==> src/rtl/pipe_stage_skid.sv <==
// pipe_stage_skid
//   Valid/ready pipeline stage register with a 2-entry skid buffer.
//   It adds flush with bubble insertion and a saturating stall-cycle counter.
//   in_ready is registered, so no combinational ready path runs through the stage.
//
// Parameters
//   PC_W    width of PC field
//   IR_W    width of instruction field
//   NOP_IR  IR value driven while out_valid=0
//   CNT_W   width of stall counter
//
// Ports
//   clk        in   1      clock, rising edge
//   rst        in   1      synchronous active-high reset
//   flush      in   1      discard held and incoming entries
//   in_valid   in   1      upstream entry valid
//   in_ready   out  1      stage can accept (registered)
//   in_pc      in   PC_W   upstream PC
//   in_ir      in   IR_W   upstream instruction
//   out_valid  out  1      out_pc/out_ir hold a real entry
//   out_ready  in   1      downstream accepts this cycle
//   out_pc     out  PC_W   head PC, 0 when empty
//   out_ir     out  IR_W   head IR, NOP_IR when empty
//   stall_cnt  out  CNT_W  saturating count of out_valid & ~out_ready cycles
module pipe_stage_skid #(
  parameter int unsigned     PC_W   = 32,
  parameter int unsigned     IR_W   = 32,
  parameter logic [IR_W-1:0] NOP_IR = '0,
  parameter int unsigned     CNT_W  = 16
) (
  input  logic             clk,
  input  logic             rst,
  input  logic             flush,
  input  logic             in_valid,
  output logic             in_ready,
  input  logic [PC_W-1:0]  in_pc,
  input  logic [IR_W-1:0]  in_ir,
  output logic             out_valid,
  input  logic             out_ready,
  output logic [PC_W-1:0]  out_pc,
  output logic [IR_W-1:0]  out_ir,
  output logic [CNT_W-1:0] stall_cnt
);

  typedef enum logic [1:0] {
    ST_EMPTY,
    ST_ONE,
    ST_TWO
  } state_t;

  state_t            r_state;
  state_t            w_state_nxt;
  logic              r_in_ready;
  logic [PC_W-1:0]   r_main_pc;
  logic [IR_W-1:0]   r_main_ir;
  logic [PC_W-1:0]   r_skid_pc;
  logic [IR_W-1:0]   r_skid_ir;
  logic [CNT_W-1:0]  r_stall_cnt;

  logic              w_acc;
  logic              w_pop;
  logic              w_load_main_in;
  logic              w_load_main_skid;
  logic              w_load_skid;

  assign out_valid = (r_state != ST_EMPTY);
  assign in_ready  = r_in_ready;
  assign w_acc     = in_valid & r_in_ready;
  assign w_pop     = out_valid & out_ready;
  assign out_pc    = out_valid ? r_main_pc : '0;
  assign out_ir    = out_valid ? r_main_ir : NOP_IR;
  assign stall_cnt = r_stall_cnt;

  always_comb begin
    w_state_nxt      = r_state;
    w_load_main_in   = 1'b0;
    w_load_main_skid = 1'b0;
    w_load_skid      = 1'b0;
    case (r_state)
      ST_EMPTY: begin
        if (w_acc) begin
          w_state_nxt    = ST_ONE;
          w_load_main_in = 1'b1;
        end
      end
      ST_ONE: begin
        if (w_acc && w_pop) begin
          w_load_main_in = 1'b1;
        end else if (w_acc) begin
          w_state_nxt = ST_TWO;
          w_load_skid = 1'b1;
        end else if (w_pop) begin
          w_state_nxt = ST_EMPTY;
        end
      end
      ST_TWO: begin
        if (w_pop) begin
          w_state_nxt      = ST_ONE;
          w_load_main_skid = 1'b1;
        end
      end
      default: w_state_nxt = ST_EMPTY;
    endcase
    // Flush wins over any transfer: the offered entry is dropped and
    // both held entries are invalidated (a pop this cycle still completes).
    if (flush) begin
      w_state_nxt      = ST_EMPTY;
      w_load_main_in   = 1'b0;
      w_load_main_skid = 1'b0;
      w_load_skid      = 1'b0;
    end
  end

  always_ff @(posedge clk) begin
    if (rst) begin
      r_state    <= ST_EMPTY;
      r_in_ready <= 1'b1;
    end else begin
      r_state    <= w_state_nxt;
      // Ready is derived from the next state so it is available as a register.
      r_in_ready <= (w_state_nxt != ST_TWO);
    end
  end

  always_ff @(posedge clk) begin
    if (rst) begin
      r_main_pc <= '0;
      r_main_ir <= NOP_IR;
      r_skid_pc <= '0;
      r_skid_ir <= NOP_IR;
    end else begin
      if (w_load_main_in) begin
        r_main_pc <= in_pc;
        r_main_ir <= in_ir;
      end else if (w_load_main_skid) begin
        r_main_pc <= r_skid_pc;
        r_main_ir <= r_skid_ir;
      end
      if (w_load_skid) begin
        r_skid_pc <= in_pc;
        r_skid_ir <= in_ir;
      end
    end
  end

  always_ff @(posedge clk) begin
    if (rst) begin
      r_stall_cnt <= '0;
    end else if (out_valid && !out_ready && (r_stall_cnt != '1)) begin
      r_stall_cnt <= r_stall_cnt + {{(CNT_W-1){1'b0}}, 1'b1};
    end
  end

endmodule
==> config.mk <==
export PLATFORM = asap7
export DESIGN_NAME = pipe_stage_skid
export DESIGN_NICKNAME = d
export VERILOG_FILES = /design/src/rtl/pipe_stage_skid.sv
export SDC_FILE = /design/constraint.sdc
export NUM_CORES = 1
export LEC_CHECK = 0
export ABC_AREA = 1
export BUFFER_PORTS_ARGS = -buffer_cell BUFx2_ASAP7_75t_R
export CORE_MARGIN = 1.2
export CORE_UTILIZATION = 35
export CORNER = TC
export CTS_BUF_LIST = BUFx16f_ASAP7_75t_R
export CTS_CLUSTER_DIAMETER = 30
export DETAILED_ROUTE_END_ITERATION = 12
export PLACE_DENSITY = 0.56
export REMOVE_ABC_BUFFERS = 1
export SYNTH_ARGS = -nofsm -noshare
export SYNTH_HDL_FRONTEND = slang
export SYNTH_SLANG_ARGS = --single-unit
==> constraint.sdc <==
# times in ps, capacitances in fF
create_clock -name clk -period 310 [get_ports clk]
set_input_delay 15.5 -clock clk [delete_from_list [all_inputs] [get_ports clk]]
set_output_delay 15.5 -clock clk [all_outputs]
set_load 5 [all_outputs]
==> results of run 1 <==
timing repair:
| action | in CTS | in global routing |
|---|---|---|
| endpoints found under the hold margin | 129 | 0 |
| gates cloned | 0 | 0 |
| setup endpoints to repair | 4 | 15 |
| hold buffers | 132 | 0 |
| resized for setup | 1 | 1 |
cell usage in the layout (no fill, tap or decap):
master / instances
BUFx2: 281
DFFHQNx1: 147
AOI21x1: 146
OA21x2: 129
NOR2x1: 90
OAI21x1: 74
OR2x2: 65
INVx1: 32
NAND2x1: 22
BUFx16f: 17
BUFx3: 11
BUFx6f: 10
NOR2x2: 9
AND2x2: 7
AO21x1: 5
INVx5: 5
NAND3x1: 4
NOR3x1: 4
XOR2x2: 4
AND3x1: 3
NAND2x2: 3
CKINVDCx6p67: 3
INVx2: 2
INVx4: 2
CKINVDCx5p33: 2
INVx6: 2
BUFx24: 2
AND4x2: 1
INVx8: 1
CKINVDCx8: 1
BUFx4f: 1
critical path, stage by stage, from the launching register on:
cell and delay, ps:
DFFHQNx1 54, BUFx3 24, AND2x2 25, BUFx4f 50
NOR2x1 26, BUFx2 34
final timing paths:
| check | slack [ps] | cells after the start | to |
|---|---|---|---|
| hold reg to reg | 61 | 1 | stall_cnt[15]$_SDFFE_PP0P_ |
| setup / recovery | 15 | 5 | out_pc[19] |
| setup reg to reg | 24 | 5 | r_main_ir[26]$_SDFFE_PP0P_ |
| hold / removal | 9 | 5 | r_state[1]$_SDFF_PP0_ |
cells in the mapped netlist, types with 6 or more instances:
cell type,n,share of area [%]
NOR2x2,9,1.2
OR2x2,65,5.2
AOI21x1,146,15
BUFx4f,6,0.63
NAND2x1,22,1.7
INVx1,32,1.3
BUFx5,6,0.63
BUFx3,6,0.48
OA21x2,129,12
BUFx6f,15,2.0
BUFx2,31,2.0
DFFHQNx1,147,39
AND2x2,7,0.55
NOR2x1,90,7.1
OAI21x1,74,7.8
registers in the layout, summed over array words and instances, names as in the netlist:
register / flops
r_skid_ir: 32
in_ready: 1
r_skid_pc: 32
r_main_ir: 32
stall_cnt: 16
r_main_pc: 32
r_state: 2
power by group:
group	total, uW	switching, uW	internal [uW]
Combinational	188	97.1	91.0
Sequential	610	16.2	594
Clock	719	309	409
cell families after synthesis:
logic type | after synthesis | share of synthesized area, %
AO/OA/AOI/OAI | 354 | 35.6
XOR/XNOR | 4 | 0.581
AND/OR/NAND/NOR | 208 | 17.7
flip-flops | 147 | 38.8
buffers and inverters | 100 | 7.32
layout make-up:
class                      instances  area (sq um)  share of cell area [%]
multi-input combinational        566          59.4                    42.4
sequential                       147          42.9                    30.6
inverter                          35          1.65                    1.18
clock buffer                      17          5.45                    3.89
clock inverter                    15          2.95                    2.10
timing repair buffer             305          23.9                    17.1
tap                              130          3.79                    2.71
per-layer routing:
layer  share of wire [%]  routed length (um)  GRT usage [%]
M2                    45                1070           17.6
M3                    45                1080           13.6
M4                   6.1                 145           2.29
M5                   3.9                  93           2.29
M6                     0                   0              0
M7                     0                   0              0
through the flow:
step                      std cells  area, sq um  power (uW)  setup slack (ps)  TNS [ps]
after global routing           1215          140        1550              1.27         0
after global placement         1050          122         786              28.0         0
final                          1215          140        1520              15.0         0
after detailed placement       1050          122         786              27.8         0
after CTS                      1214          140        1530              3.62         0
after floorplan                 748          104         755              -304    -31210
==> report_table.html, run 1 <==
<table>
<tr><th>Metric</th><th>Value</th></tr>
<tr><th colspan="2">Run status</th></tr>
<tr><td>Result of the run</td><td>completed</td></tr>
<tr><th colspan="2">CTS</th></tr>
<tr><td>Clock Pin Slew Worst Setup and Hold Paths</td><td>12 ps</td></tr>
<tr><td>Clock insertion delay at the later pin of the skew report</td><td>62 ps</td></tr>
<tr><td>Number of CTS-inserted buffers</td><td>17</td></tr>
<tr><td>Clock root buffer</td><td>BUFx16f</td></tr>
<tr><td>CTS tree</td><td>built</td></tr>
<tr><td>Sink Count</td><td>147</td></tr>
<tr><td>Clock buffer depth</td><td>2</td></tr>
<tr><td>Count of H-tree levels built during CTS</td><td>4</td></tr>
<tr><td>Post-CTS Setup Bufs</td><td>0</td></tr>
<tr><th colspan="2">Setup path</th></tr>
<tr><td>Kind of capture point of the worst setup path</td><td>output port</td></tr>
<tr><td>Data arrival time of the worst path</td><td>279 ps</td></tr>
<tr><td>Critical path data required time</td><td>a little under 300 ps</td></tr>
<tr><td>Reg2reg start</td><td>r_state[0]$_SDFF_PP0_</td></tr>
<tr><td>Worst-path maximum fanout</td><td>29</td></tr>
<tr><td>Origin of the worst setup path</td><td>r_state[1]$_SDFF_PP0_</td></tr>
<tr><td>Startpoint types</td><td>flip-flop</td></tr>
<tr><td>Setup CP Type</td><td>flip-flop to output port</td></tr>
<tr><th colspan="2">Detailed routing</th></tr>
<tr><td>Number of vias after detailed routing</td><td>around 8000</td></tr>
<tr><td>Average wire length per cell after detail routing</td><td>approximately 2 um</td></tr>
<tr><td>Count of unresolved DRC violations after routing</td><td>0</td></tr>
<tr><td>Number of DRC violations after detailed-routing iteration 0</td><td>between 100 and 150</td></tr>
<tr><td>Final wirelength</td><td>around 2.4 mm</td></tr>
<tr><td>Average vias per placed instance</td><td>6.49</td></tr>
<tr><td>Pre-antenna DRT Iters</td><td>3</td></tr>
<tr><td>Antenna-violating nets left</td><td>0</td></tr>
<tr><th colspan="2">Hold path</th></tr>
<tr><td>Type of the tightest min-delay check</td><td>input pin to flip-flop</td></tr>
<tr><td>Hold Crit Start</td><td>out_ready</td></tr>
<tr><th colspan="2">Placement</th></tr>
<tr><td>Count of input and output buffers</td><td>150</td></tr>
<tr><td>GPL Wtd Cong</td><td>~0.53</td></tr>
<tr><td>Dpl hpwl</td><td>between 1.5 and 2 mm</td></tr>
<tr><th colspan="2">Finish</th></tr>
<tr><td>Area growth, synth to finish</td><td>26.9%</td></tr>
<tr><td>Fill count</td><td>about 1600</td></tr>
<tr><td>Number of nets in the layout</td><td>between 1000 and 1500</td></tr>
<tr><td>Diode insertion count for antenna repair</td><td>0</td></tr>
<tr><td>Finished Core Util</td><td>45.0%</td></tr>
<tr><td>Fraction of layout instances using a drive strength above 1</td><td>between 50% and 60%</td></tr>
<tr><th colspan="2">Global route</th></tr>
<tr><td>Maximum number of pins on one net before global-route repair</td><td>80</td></tr>
<tr><td>Overflow left after global routing</td><td>0</td></tr>
<tr><td>GR Util All Layers</td><td>7.30%</td></tr>
<tr><td>Global-route wire length before repair</td><td>3.87 mm</td></tr>
<tr><td>Via count of the first global-routing pass</td><td>between 7000 and 8000</td></tr>
<tr><th colspan="2">Logic synthesis</th></tr>
<tr><td>Share of flip-flops with an asynchronous set or reset after synthesis</td><td>0%</td></tr>
<tr><td>Register area share after synthesis</td><td>38.8%</td></tr>
<tr><td>Distinct cells, synth</td><td>25</td></tr>
<tr><td>Number of synthesized register bits</td><td>around 150</td></tr>
<tr><td>Combined area of all synthesized cells</td><td>approximately 110 sq um</td></tr>
<tr><td>Mean instance size in the synthesized netlist</td><td>0.136 sq um</td></tr>
<tr><td>Most used flip-flop cell after synthesis</td><td>DFFHQNx1</td></tr>
<tr><td>Post-Synthesis Cells</td><td>813</td></tr>
<tr><td>Synth Warn #</td><td>1</td></tr>
<tr><th colspan="2">Power and ir drop</th></tr>
<tr><td>Static leakage</td><td>roughly 0.13 uW</td></tr>
<tr><td>IR Drop Worst-Case VDD</td><td>around 5.7 mV</td></tr>
<tr><td>Total power per unit cell area</td><td>10800 mW/mm^2</td></tr>
<tr><th colspan="2">STA</th></tr>
<tr><td>Setup violation total in the final timing report</td><td>0</td></tr>
<tr><td>Max Clock Skew</td><td>approximately 6.3 ps</td></tr>
<tr><td>Achievable frequency</td><td>about 3400 MHz</td></tr>
<tr><td>Hold violation count in the final report</td><td>0</td></tr>
<tr><td>RSZ-0062 raised after global routing</td><td>no</td></tr>
<tr><td>Min Tclk post-route</td><td>295 ps</td></tr>
<tr><td>Post-Route Hold Slack</td><td>8.79 ps</td></tr>
<tr><td>Final number of max-transition violations</td><td>0</td></tr>
<tr><td>Transition time at the pin with the least slew margin</td><td>189 ps</td></tr>
<tr><td>Share of the clock period used by the worst path after layout</td><td>between 90% and 100%</td></tr>
<tr><td>Max-slew headroom</td><td>about two fifths</td></tr>
<tr><th colspan="2">Die</th></tr>
<tr><td>I/O pins</td><td>151</td></tr>
<tr><td>FP Rows</td><td>65</td></tr>
<tr><td>Die Outline Area</td><td>around 410 sq um</td></tr>
<tr><td>Die Y</td><td>approximately 20 um</td></tr>
<tr><td>Die width</td><td>around 20 um</td></tr>
<tr><td>Initial standard-cell utilization of the core</td><td>a little over a third</td></tr>
<tr><td>Area of the core</td><td>approximately 310 sq um</td></tr>
<tr><th colspan="2">Job</th></tr>
<tr><td>Number of maximum-capacitance violations</td><td>0</td></tr>
</table>
No activity file was read; power rests on OpenSTA's default activity.
==> inputs of run 2 (changes only) <==
--- a/config.mk
+++ b/config.mk
@@ -5,7 +5,6 @@
 export SDC_FILE = /design/constraint.sdc
 export NUM_CORES = 1
 export LEC_CHECK = 0
-export ABC_AREA = 1
 export BUFFER_PORTS_ARGS = -buffer_cell BUFx2_ASAP7_75t_R
 export CORE_MARGIN = 1.2
 export CORE_UTILIZATION = 35
==> report_table.html, run 2 <==
<table>
<tr><th>Metric</th><th>Value</th></tr>
<tr><th colspan="2">Logic synthesis</th></tr>
<tr><td>Top cell type by total area after synthesis</td><td>DFFHQNx1 (unchanged)</td></tr>
<tr><td>Combined area of all synthesized cells</td><td>112 sq um (was 110 sq um)</td></tr>
<tr><td>Combinational family with the most area after synthesis</td><td>simple AND/OR/NAND/NOR gates (was compound AO/OA/AOI/OAI gates)</td></tr>
<tr><td>Number of synthesized register bits</td><td>147 (unchanged)</td></tr>
<tr><td>Post-synth top cells</td><td>DFFHQNx1 (147), NOR2x1 (71), NAND2x1 (70) (was DFFHQNx1 (147), AOI21x1 (146), OA21x2 (129))</td></tr>
<tr><td>Biggest area contributors in the synthesized netlist</td><td>DFFHQNx1 (38%), AOI211x1 (10%), OA211x2 (7.2%) (was DFFHQNx1 (39%), AOI21x1 (15%), OA21x2 (12%))</td></tr>
<tr><td>Area share of and/or/nand/nor cells after synthesis</td><td>26.9% (was 17.7%)</td></tr>
<tr><td>Most used standard cell by instance count after synthesis</td><td>DFFHQNx1 (unchanged)</td></tr>
<tr><td>Arithmetic-cell share of the synthesized area counting full adders, half adders and majority gates</td><td>0% (unchanged)</td></tr>
<tr><td>Area fraction of the dominant cell type after synthesis</td><td>38.2% (was 38.8%)</td></tr>
<tr><td>Post-Synthesis Cells</td><td>791 (was 813)</td></tr>
<tr><td>Share of flip-flops with an asynchronous set or reset after synthesis</td><td>0% (unchanged)</td></tr>
<tr><td>Synth Warn #</td><td>1 (unchanged)</td></tr>
<tr><td>Mean instance size in the synthesized netlist</td><td>0.142 sq um (was 0.136 sq um)</td></tr>
<tr><td>Most used flip-flop cell after synthesis</td><td>DFFHQNx1 (unchanged)</td></tr>
<tr><td>Area fraction in compound gates after synthesis</td><td>25.5% (was 35.6%)</td></tr>
<tr><td>Register area share after synthesis</td><td>38.2% (was 38.8%)</td></tr>
<tr><td>Distinct cells, synth</td><td>34 (was 25)</td></tr>
<tr><td>XOR/XNOR share of the synthesized area</td><td>0% (was 0.581%)</td></tr>
<tr><th colspan="2">Finish</th></tr>
<tr><td>Cell Count, Final, Fillers Out</td><td>1118 (was 1215)</td></tr>
<tr><td>Fraction of layout instances using a drive strength above 1</td><td>51.6% (was 51.4%)</td></tr>
<tr><td>Top library cells by usage in the layout, fill and taps aside</td><td>BUFx2 (196), DFFHQNx1 (146), NOR2x1 (70) (was BUFx2 (281), DFFHQNx1 (147), AOI21x1 (146))</td></tr>
<tr><td>Area growth, synth to finish</td><td>22.4% (was 26.9%)</td></tr>
<tr><td>Leading cell type in the layout, fill and taps excluded</td><td>BUFx2 (unchanged)</td></tr>
<tr><td>Fill count</td><td>1511 (was 1620)</td></tr>
<tr><td>Number of nets in the layout</td><td>1044 (was 1141)</td></tr>
<tr><td>Diode insertion count for antenna repair</td><td>0 (unchanged)</td></tr>
<tr><th colspan="2">CTS</th></tr>
<tr><td>Number of CTS-inserted buffers</td><td>17 (unchanged)</td></tr>
<tr><td>CTS tree</td><td>built (unchanged)</td></tr>
<tr><td>Clock buffer depth</td><td>2 (unchanged)</td></tr>
<tr><td>Clock Pin Slew Worst Setup and Hold Paths</td><td>13 ps (was 12 ps)</td></tr>
<tr><td>Clock root buffer</td><td>BUFx16f (unchanged)</td></tr>
<tr><td>Count of H-tree levels built during CTS</td><td>4 (unchanged)</td></tr>
<tr><td>Sink Count</td><td>147 (unchanged)</td></tr>
<tr><td>Clock insertion delay at the later pin of the skew report</td><td>66 ps (was 62 ps)</td></tr>
<tr><th colspan="2">Die</th></tr>
<tr><td>Initial standard-cell utilization of the core</td><td>35.9% (was 35.5%)</td></tr>
<tr><td>Die Outline Area</td><td>412 sq um (was 406 sq um)</td></tr>
<tr><td>Die width</td><td>20.3 um (was 20.2 um)</td></tr>
<tr><td>I/O pins</td><td>151 (unchanged)</td></tr>
<tr><td>Die Y</td><td>20.3 um (was 20.2 um)</td></tr>
<tr><td>FP Rows</td><td>65 (unchanged)</td></tr>
<tr><td>Area of the core</td><td>313 sq um (was 311 sq um)</td></tr>
<tr><th colspan="2">Placement</th></tr>
<tr><td>Dpl hpwl</td><td>1.58 mm (was 1.60 mm)</td></tr>
<tr><td>Post-placement setup slack</td><td>25.7 ps (was 27.8 ps)</td></tr>
<tr><td>Count of input and output buffers</td><td>150 (unchanged)</td></tr>
<tr><td>Placed cell count</td><td>1009 (was 1050)</td></tr>
<tr><td>GPL Wtd Cong</td><td>0.532 (was 0.528)</td></tr>
<tr><th colspan="2">STA</th></tr>
<tr><td>Min Tclk post-route</td><td>306 ps (was 295 ps)</td></tr>
<tr><td>RSZ-0062 raised after global routing</td><td>yes (was no)</td></tr>
<tr><td>Post-Route Hold Slack</td><td>-0.00856 ps (was 8.79 ps)</td></tr>
<tr><td>Achievable frequency</td><td>3260 MHz (was 3390 MHz)</td></tr>
<tr><td>Share of the clock period used by the worst path after layout</td><td>98.8% (was 95.2%)</td></tr>
<tr><td>Transition time at the pin with the least slew margin</td><td>162 ps (was 189 ps)</td></tr>
<tr><td>Setup TNS</td><td>0 ps (unchanged)</td></tr>
<tr><td>Max-slew headroom</td><td>49.3% (was 41.1%)</td></tr>
<tr><td>Setup violation total in the final timing report</td><td>0 (unchanged)</td></tr>
<tr><td>Hold violation count in the final report</td><td>1 (was 0)</td></tr>
<tr><td>Max Clock Skew</td><td>12.4 ps (was 6.25 ps)</td></tr>
<tr><td>Final worst slack</td><td>3.64 ps (was 15.0 ps)</td></tr>
<tr><td>Final number of max-transition violations</td><td>0 (unchanged)</td></tr>
<tr><th colspan="2">Detailed routing</th></tr>
<tr><td>Average vias per placed instance</td><td>7.48 (was 6.49)</td></tr>
<tr><td>Antenna-violating nets left</td><td>0 (unchanged)</td></tr>
<tr><td>Routed M2 length</td><td>1.12 mm (was 1.07 mm)</td></tr>
<tr><td>Final wirelength</td><td>2.67 mm (was 2.39 mm)</td></tr>
<tr><td>Count of unresolved DRC violations after routing</td><td>0 (unchanged)</td></tr>
<tr><td>Top routing layer in use</td><td>M5 (unchanged)</td></tr>
<tr><td>Number of vias after detailed routing</td><td>8359 (was 7889)</td></tr>
<tr><td>Number of DRC violations after detailed-routing iteration 0</td><td>180 (was 119)</td></tr>
<tr><td>Pre-antenna DRT Iters</td><td>4 (was 3)</td></tr>
<tr><td>Wire length on M3</td><td>1.25 mm (was 1.08 mm)</td></tr>
<tr><td>Average wire length per cell after detail routing</td><td>2.39 um (was 1.97 um)</td></tr>
<tr><td>Routed wl M4</td><td>208 um (was 145 um)</td></tr>
<tr><th colspan="2">Setup path</th></tr>
<tr><td>Kind of capture point of the worst setup path</td><td>flip-flop (was output port)</td></tr>
<tr><td>Data arrival time of the worst path</td><td>353 ps (was 279 ps)</td></tr>
<tr><td>Worst-path maximum fanout</td><td>32 (was 29)</td></tr>
<tr><td>Critical path data required time</td><td>357 ps (was 295 ps)</td></tr>
<tr><td>Worst reg2reg setup slack</td><td>4 ps (was 24 ps)</td></tr>
<tr><td>Setup CP Type</td><td>flip-flop to flip-flop (was flip-flop to output port)</td></tr>
<tr><td>Startpoint types</td><td>flip-flop (unchanged)</td></tr>
<tr><th colspan="2">Power and ir drop</th></tr>
<tr><td>Power after layout</td><td>1500 uW (was 1520 uW)</td></tr>
<tr><td>IR Drop Worst-Case VDD</td><td>5.24 mV (was 5.65 mV)</td></tr>
<tr><td>Total power per unit cell area</td><td>11000 mW/mm^2 (was 10800 mW/mm^2)</td></tr>
<tr><td>Static leakage</td><td>0.135 uW (was 0.131 uW)</td></tr>
<tr><th colspan="2">Global route</th></tr>
<tr><td>Maximum number of pins on one net before global-route repair</td><td>129 (was 80)</td></tr>
<tr><td>Global-route wire length before repair</td><td>4.03 mm (was 3.87 mm)</td></tr>
<tr><td>Via count of the first global-routing pass</td><td>7856 (was 7793)</td></tr>
<tr><td>GR Util All Layers</td><td>7.54% (was 7.30%)</td></tr>
<tr><td>Overflow left after global routing</td><td>0 (unchanged)</td></tr>
<tr><th colspan="2">Run status</th></tr>
<tr><td>Failing checks</td><td>negative hold slack</td></tr>
<tr><td>Result of the run</td><td>complete, but fails checks (was completed)</td></tr>
<tr><th colspan="2">Job</th></tr>
<tr><td>Number of maximum-capacitance violations</td><td>0 (unchanged)</td></tr>
<tr><th colspan="2">Hold path</th></tr>
<tr><td>Type of the tightest min-delay check</td><td>input pin to flip-flop (unchanged)</td></tr>
</table>
==> run 2: changes by cell type in the layout (fill, tap and decap cells not counted), moves of 42 or more <==
cell,before,now
OAI21x1,74,0
OR2x2,65,2
OA211x2,0,69
AOI211x1,0,67
AOI21x1,146,1
AND2x2,7,59
BUFx2,281,196
OA21x2,129,66
AND5x1,0,65
NAND2x1,22,64
==> run 2: repair_timing <==
action	4_1_cts	5_1_grt
gates resized for setup	7	33
pin swaps	0	2
setup buffers	1	2
endpoints found under the hold margin	129	1
endpoints found under the setup margin	65	98
hold buffers	70	1
cloned	0	3
==> run 2: worst max-delay path: stages (launching register included) <==
cell      delay (ps)
DFFHQNx2          66
BUFx3             27
OR2x2             24
OR5x2             60
BUFx24            34
NAND2x2           25
OA211x2           29
==> run 2: kinds of logic (layout without fill, tap and decap cells) <==
kind of cell,Yosys count,count (layout)
AO/OA/AOI/OAI,218,218
buffers and inverters,117,314
flip-flops,147,147
AND/OR/NAND/NOR,309,309
==> run 2: power by group <==
part | internal [uW] | leakage (uW) | switching [uW]
clock | 449 | 0.0117 | 303
combinational | 71.0 | 0.0912 | 78.1
sequential | 590 | 0.0325 | 13.9
total | 1110 | 0.135 | 395
==> run 2: path summary, 6_finish.rpt <==
kind / startpoint / to / cells after the start
worst min register to register: stall_cnt[15]$_SDFFE_PP0P_ / stall_cnt[15]$_SDFFE_PP0P_ / 1
worst max-delay path: r_state[0]$_SDFF_PP0_ / r_skid_ir[20]$_SDFFE_PP0P_ / 6
worst min-delay path: in_pc[8] / r_skid_pc[8]$_SDFFE_PP0P_ / 3
worst max register to register: r_state[0]$_SDFF_PP0_ / r_skid_ir[20]$_SDFFE_PP0P_ / 6
==> run 2: cell type report <==
cell class,count,area (sq um),area share [%]
multi-input cells,527,59.2,43.2
flip-flops and latches,147,42.9,31.2
repair buffers,256,21.3,15.5
clock buffers,19,6.09,4.44
well taps,130,3.79,2.76
clock inverters,13,2.74,2.00
inverters,26,1.20,0.871
==> run 2: layer usage <==
metal / vias to the layer above / track usage [%]
M1: 3246 / -
M3: 454 / 14.4
M4: 97 / 2.24
M6: 0 / 0
M2: 4562 / 18.0
M5: 0 / 2.17
M7: - / 0
==> run 2: per-stage QoR <==
stage                     instance area, sq um  util [%]
after floorplan                            103         -
after global placement                     121      38.7
after detailed placement                   121      38.7
after CTS                                  135      43.3
after global routing                       137      43.9
final                                      137      43.9
==> inputs of run 3 (changes only) <==
--- a/config.mk
+++ b/config.mk
@@ -5,8 +5,9 @@
 export SDC_FILE = /design/constraint.sdc
 export NUM_CORES = 1
 export LEC_CHECK = 0
+export ABC_AREA = 1
 export BUFFER_PORTS_ARGS = -buffer_cell BUFx2_ASAP7_75t_R
-export CORE_MARGIN = 1.2
+export CORE_MARGIN = 2
 export CORE_UTILIZATION = 35
 export CORNER = TC
 export CTS_BUF_LIST = BUFx16f_ASAP7_75t_R
==> report_table.html, run 3 (synthesis results as in run 1) <==
<table>
<tr><th>Metric</th><th>Value</th></tr>
<tr><th colspan="2">Hold path</th></tr>
<tr><td>Hold-critical path endpoint</td><td>r_state[1]$_SDFF_PP0_ (was r_skid_pc[8]$_SDFFE_PP0P_)</td></tr>
<tr><td>Hold Crit Start</td><td>out_ready (was in_pc[8])</td></tr>
<tr><td>Type of the tightest min-delay check</td><td>input pin to flip-flop (unchanged)</td></tr>
<tr><td>Hold path depth</td><td>5 (was 3)</td></tr>
<tr><th colspan="2">Finish</th></tr>
<tr><td>Finished Core Util</td><td>44.7% (was 43.9%)</td></tr>
<tr><td>Top library cells by usage in the layout, fill and taps aside</td><td>BUFx2 (280), DFFHQNx1 (147), AOI21x1 (146) (was BUFx2 (196), DFFHQNx1 (146), NOR2x1 (70))</td></tr>
<tr><td>Area growth, synth to finish</td><td>25.5% (was 22.4%)</td></tr>
<tr><td>Diode insertion count for antenna repair</td><td>0 (unchanged)</td></tr>
<tr><td>Fraction of layout instances using a drive strength above 1</td><td>51.2% (was 51.6%)</td></tr>
<tr><td>Leading cell type in the layout, fill and taps excluded</td><td>BUFx2 (unchanged)</td></tr>
<tr><td>Fill count</td><td>1669 (was 1511)</td></tr>
<tr><td>Number of nets in the layout</td><td>1138 (was 1044)</td></tr>
<tr><td>Final instance area</td><td>139 sq um (was 137 sq um)</td></tr>
<tr><th colspan="2">Die</th></tr>
<tr><td>Die Outline Area</td><td>473 sq um (was 412 sq um)</td></tr>
<tr><td>Area of the core</td><td>310 sq um (was 313 sq um)</td></tr>
<tr><td>Initial standard-cell utilization of the core</td><td>35.6% (was 35.9%)</td></tr>
<tr><td>Die width</td><td>21.8 um (was 20.3 um)</td></tr>
<tr><td>Die Y</td><td>21.8 um (was 20.3 um)</td></tr>
<tr><td>FP Rows</td><td>65 (unchanged)</td></tr>
<tr><td>I/O pins</td><td>151 (unchanged)</td></tr>
<tr><th colspan="2">STA</th></tr>
<tr><td>Min Tclk post-route</td><td>291 ps (was 306 ps)</td></tr>
<tr><td>Max-slew headroom</td><td>62.7% (was 49.3%)</td></tr>
<tr><td>Max Clock Skew</td><td>5.36 ps (was 12.4 ps)</td></tr>
<tr><td>Achievable frequency</td><td>3430 MHz (was 3260 MHz)</td></tr>
<tr><td>Hold violation count in the final report</td><td>0 (was 1)</td></tr>
<tr><td>Share of the clock period used by the worst path after layout</td><td>94.0% (was 98.8%)</td></tr>
<tr><td>Setup violation total in the final timing report</td><td>0 (unchanged)</td></tr>
<tr><td>Transition time at the pin with the least slew margin</td><td>119 ps (was 162 ps)</td></tr>
<tr><td>RSZ-0062 raised after global routing</td><td>no (was yes)</td></tr>
<tr><td>Final number of max-transition violations</td><td>0 (unchanged)</td></tr>
<tr><th colspan="2">Power and ir drop</th></tr>
<tr><td>Clock share of power</td><td>46.8% (was 50.0%)</td></tr>
<tr><td>Static leakage</td><td>0.131 uW (was 0.135 uW)</td></tr>
<tr><td>Relative contribution of combinational cells to total power</td><td>12.6% (was 9.9%)</td></tr>
<tr><td>Reg power frac</td><td>40.6% (was 40.1%)</td></tr>
<tr><td>Switch Pwr</td><td>384 uW (was 395 uW)</td></tr>
<tr><td>IR Drop Worst-Case VDD</td><td>5.35 mV (was 5.24 mV)</td></tr>
<tr><td>Internal Power</td><td>1120 uW (was 1110 uW)</td></tr>
<tr><td>Total power per unit cell area</td><td>10900 mW/mm^2 (was 11000 mW/mm^2)</td></tr>
<tr><td>Switching share of total power</td><td>25.5% (was 26.3%)</td></tr>
<tr><th colspan="2">Placement</th></tr>
<tr><td>GPL Wtd Cong</td><td>0.532 (about the same)</td></tr>
<tr><td>Placement-stage cell area</td><td>122 sq um (was 121 sq um)</td></tr>
<tr><td>Dpl hpwl</td><td>1.73 mm (was 1.58 mm)</td></tr>
<tr><td>Count of input and output buffers</td><td>150 (unchanged)</td></tr>
<tr><th colspan="2">Setup path</th></tr>
<tr><td>Depth of the worst register-to-register path</td><td>5 (was 6)</td></tr>
<tr><td>Critical R2R Capture</td><td>r_skid_ir[11]$_SDFFE_PP0P_ (was r_skid_ir[20]$_SDFFE_PP0P_)</td></tr>
<tr><td>Setup CP Type</td><td>flip-flop to output port (was flip-flop to flip-flop)</td></tr>
<tr><td>Cells along the critical path</td><td>AND2x2 &gt; BUFx10 &gt; NOR2x1 &gt; BUFx2 (was BUFx3 &gt; OR2x2 &gt; OR5x2 &gt; BUFx24 &gt; NAND2x2 &gt; OA211x2)</td></tr>
<tr><td>Crit path largest cell delay</td><td>67 ps (was 66 ps)</td></tr>
<tr><td>Library cell contributing the largest single delay on the critical path</td><td>DFFHQNx1 (was DFFHQNx2)</td></tr>
<tr><td>Worst reg2reg setup slack</td><td>38 ps (was 4 ps)</td></tr>
<tr><td>Critical path data required time</td><td>295 ps (was 357 ps)</td></tr>
<tr><td>Top Family by Delay on Critical Path</td><td>buffers and inverters (was simple AND/OR/NAND/NOR gates)</td></tr>
<tr><td>Startpoint types</td><td>flip-flop (unchanged)</td></tr>
<tr><td>Buffer and inverter count on the worst path</td><td>2 (unchanged)</td></tr>
<tr><td>Data arrival time of the worst path</td><td>276 ps (was 353 ps)</td></tr>
<tr><td>Kind of capture point of the worst setup path</td><td>output port (was flip-flop)</td></tr>
<tr><td>Reg2reg start</td><td>r_state[1]$_SDFF_PP0_ (was r_state[0]$_SDFF_PP0_)</td></tr>
<tr><td>Worst-path maximum fanout</td><td>51 (was 32)</td></tr>
<tr><th colspan="2">Detailed routing</th></tr>
<tr><td>Routed M2 length</td><td>1.11 mm (was 1.12 mm)</td></tr>
<tr><td>Routed wl M4</td><td>202 um (was 208 um)</td></tr>
<tr><td>Antenna-violating nets left</td><td>0 (unchanged)</td></tr>
<tr><td>Final wirelength</td><td>2.59 mm (was 2.67 mm)</td></tr>
<tr><td>Count of unresolved DRC violations after routing</td><td>0 (unchanged)</td></tr>
<tr><td>Number of vias after detailed routing</td><td>7950 (was 8359)</td></tr>
<tr><td>Average vias per placed instance</td><td>6.56 (was 7.48)</td></tr>
<tr><td>Pre-antenna DRT Iters</td><td>4 (unchanged)</td></tr>
<tr><td>Wire length on M3</td><td>1.20 mm (was 1.25 mm)</td></tr>
<tr><td>Number of DRC violations after detailed-routing iteration 0</td><td>136 (was 180)</td></tr>
<tr><td>Top routing layer in use</td><td>M5 (unchanged)</td></tr>
<tr><td>Average wire length per cell after detail routing</td><td>2.14 um (was 2.39 um)</td></tr>
<tr><th colspan="2">Global route</th></tr>
<tr><td>GR Util All Layers</td><td>6.63% (was 7.54%)</td></tr>
<tr><td>Global-route wire length before repair</td><td>4.06 mm (was 4.03 mm)</td></tr>
<tr><td>Via count of the first global-routing pass</td><td>7628 (was 7856)</td></tr>
<tr><td>Maximum number of pins on one net before global-route repair</td><td>69 (was 129)</td></tr>
<tr><td>Overflow left after global routing</td><td>0 (unchanged)</td></tr>
<tr><th colspan="2">CTS</th></tr>
<tr><td>CTS tree</td><td>built (unchanged)</td></tr>
<tr><td>Clock root buffer</td><td>BUFx16f (unchanged)</td></tr>
<tr><td>Sink Count</td><td>147 (unchanged)</td></tr>
<tr><td>Clock insertion delay at the later pin of the skew report</td><td>61 ps (was 66 ps)</td></tr>
<tr><td>Clock Pin Slew Worst Setup and Hold Paths</td><td>12 ps (was 13 ps)</td></tr>
<tr><td>Clock buffer depth</td><td>2 (unchanged)</td></tr>
<tr><td>Number of CTS-inserted buffers</td><td>17 (unchanged)</td></tr>
<tr><td>Count of H-tree levels built during CTS</td><td>4 (unchanged)</td></tr>
<tr><th colspan="2">Run status</th></tr>
<tr><td>Result of the run</td><td>completed (was complete, but fails checks)</td></tr>
<tr><th colspan="2">Job</th></tr>
<tr><td>Number of maximum-capacitance violations</td><td>0 (unchanged)</td></tr>
</table>
[run 3: area by class of cell]
type                    count  area [sq um]  share of cell area [%]
repair buffers            302          23.7                    17.1
multi-input cells         566          59.4                    42.9
inverters                  35          1.65                    1.19
flip-flops and latches    147          42.9                    30.9
clock inverters            12         0.962                   0.695
well taps                 130          3.79                    2.74
clock buffers              19          6.09                    4.40
[run 3: power by group through the flow]
stage	registers, uW	logic (uW)	clock network (uW)
after detailed placement	626	164	0
after CTS	612	191	712
after global routing	612	200	731
after global placement	626	164	0
after floorplan	624	132	0
final	612	190	704
[run 3: worst reg2reg max path: cells and delay by family, from the launching register on]
kind / cells / stage delay (ps)
AND/OR/NAND/NOR: 2 / 71
flip-flops: 1 / 65
AO/OA/AOI/OAI: 2 / 85
buffers and inverters: 1 / 37
[run 3: worst max path at each step]
stage / start / endpoint / slack [ps] / cells past startpoint
after floorplan: in_ready$_SDFF_PP1_ / r_skid_ir[0]$_SDFFE_PP0P_ / -304 / 4
after global placement: r_state[1]$_SDFF_PP0_ / r_main_ir[31]$_SDFFE_PP0P_ / 41 / 7
after detailed placement: r_state[1]$_SDFF_PP0_ / r_main_pc[1]$_SDFFE_PP0P_ / 39 / 7
after CTS: r_state[0]$_SDFF_PP0_ / out_ir[23] / 7 / 4
after global routing: r_state[0]$_SDFF_PP0_ / out_ir[26] / 4 / 4
final: r_state[0]$_SDFF_PP0_ / out_pc[20] / 19 / 4
[run 3: repair_timing]
action,CTS,global route
hold buffers,131,0
endpoints found under the setup margin,1,18
setup buffers,0,0
endpoints found under the hold margin,129,0
resized for setup,1,1
[run 3: metal layers]
layer  vias up  track usage (%)
M1        3228                -
M6           0                0
M4          91             3.10
M2        4310             15.0
M3         321             12.7
M7           -                0
M5           0             1.57
[run 3: per-stage QoR]
stage / std cells / hold WS (ps) / total power [uW] / worst slack (ps) / TNS, ps
after floorplan: 748 / 10.2 / 755 / -304 / -31210
after global placement: 1049 / 43.2 / 790 / 41.3 / 0
after detailed placement: 1049 / 43.9 / 789 / 39.2 / 0
after CTS: 1211 / 7.34 / 1520 / 6.63 / 0
after global routing: 1211 / 10.6 / 1540 / 3.73 / 0
final: 1211 / 8.82 / 1510 / 18.7 / 0
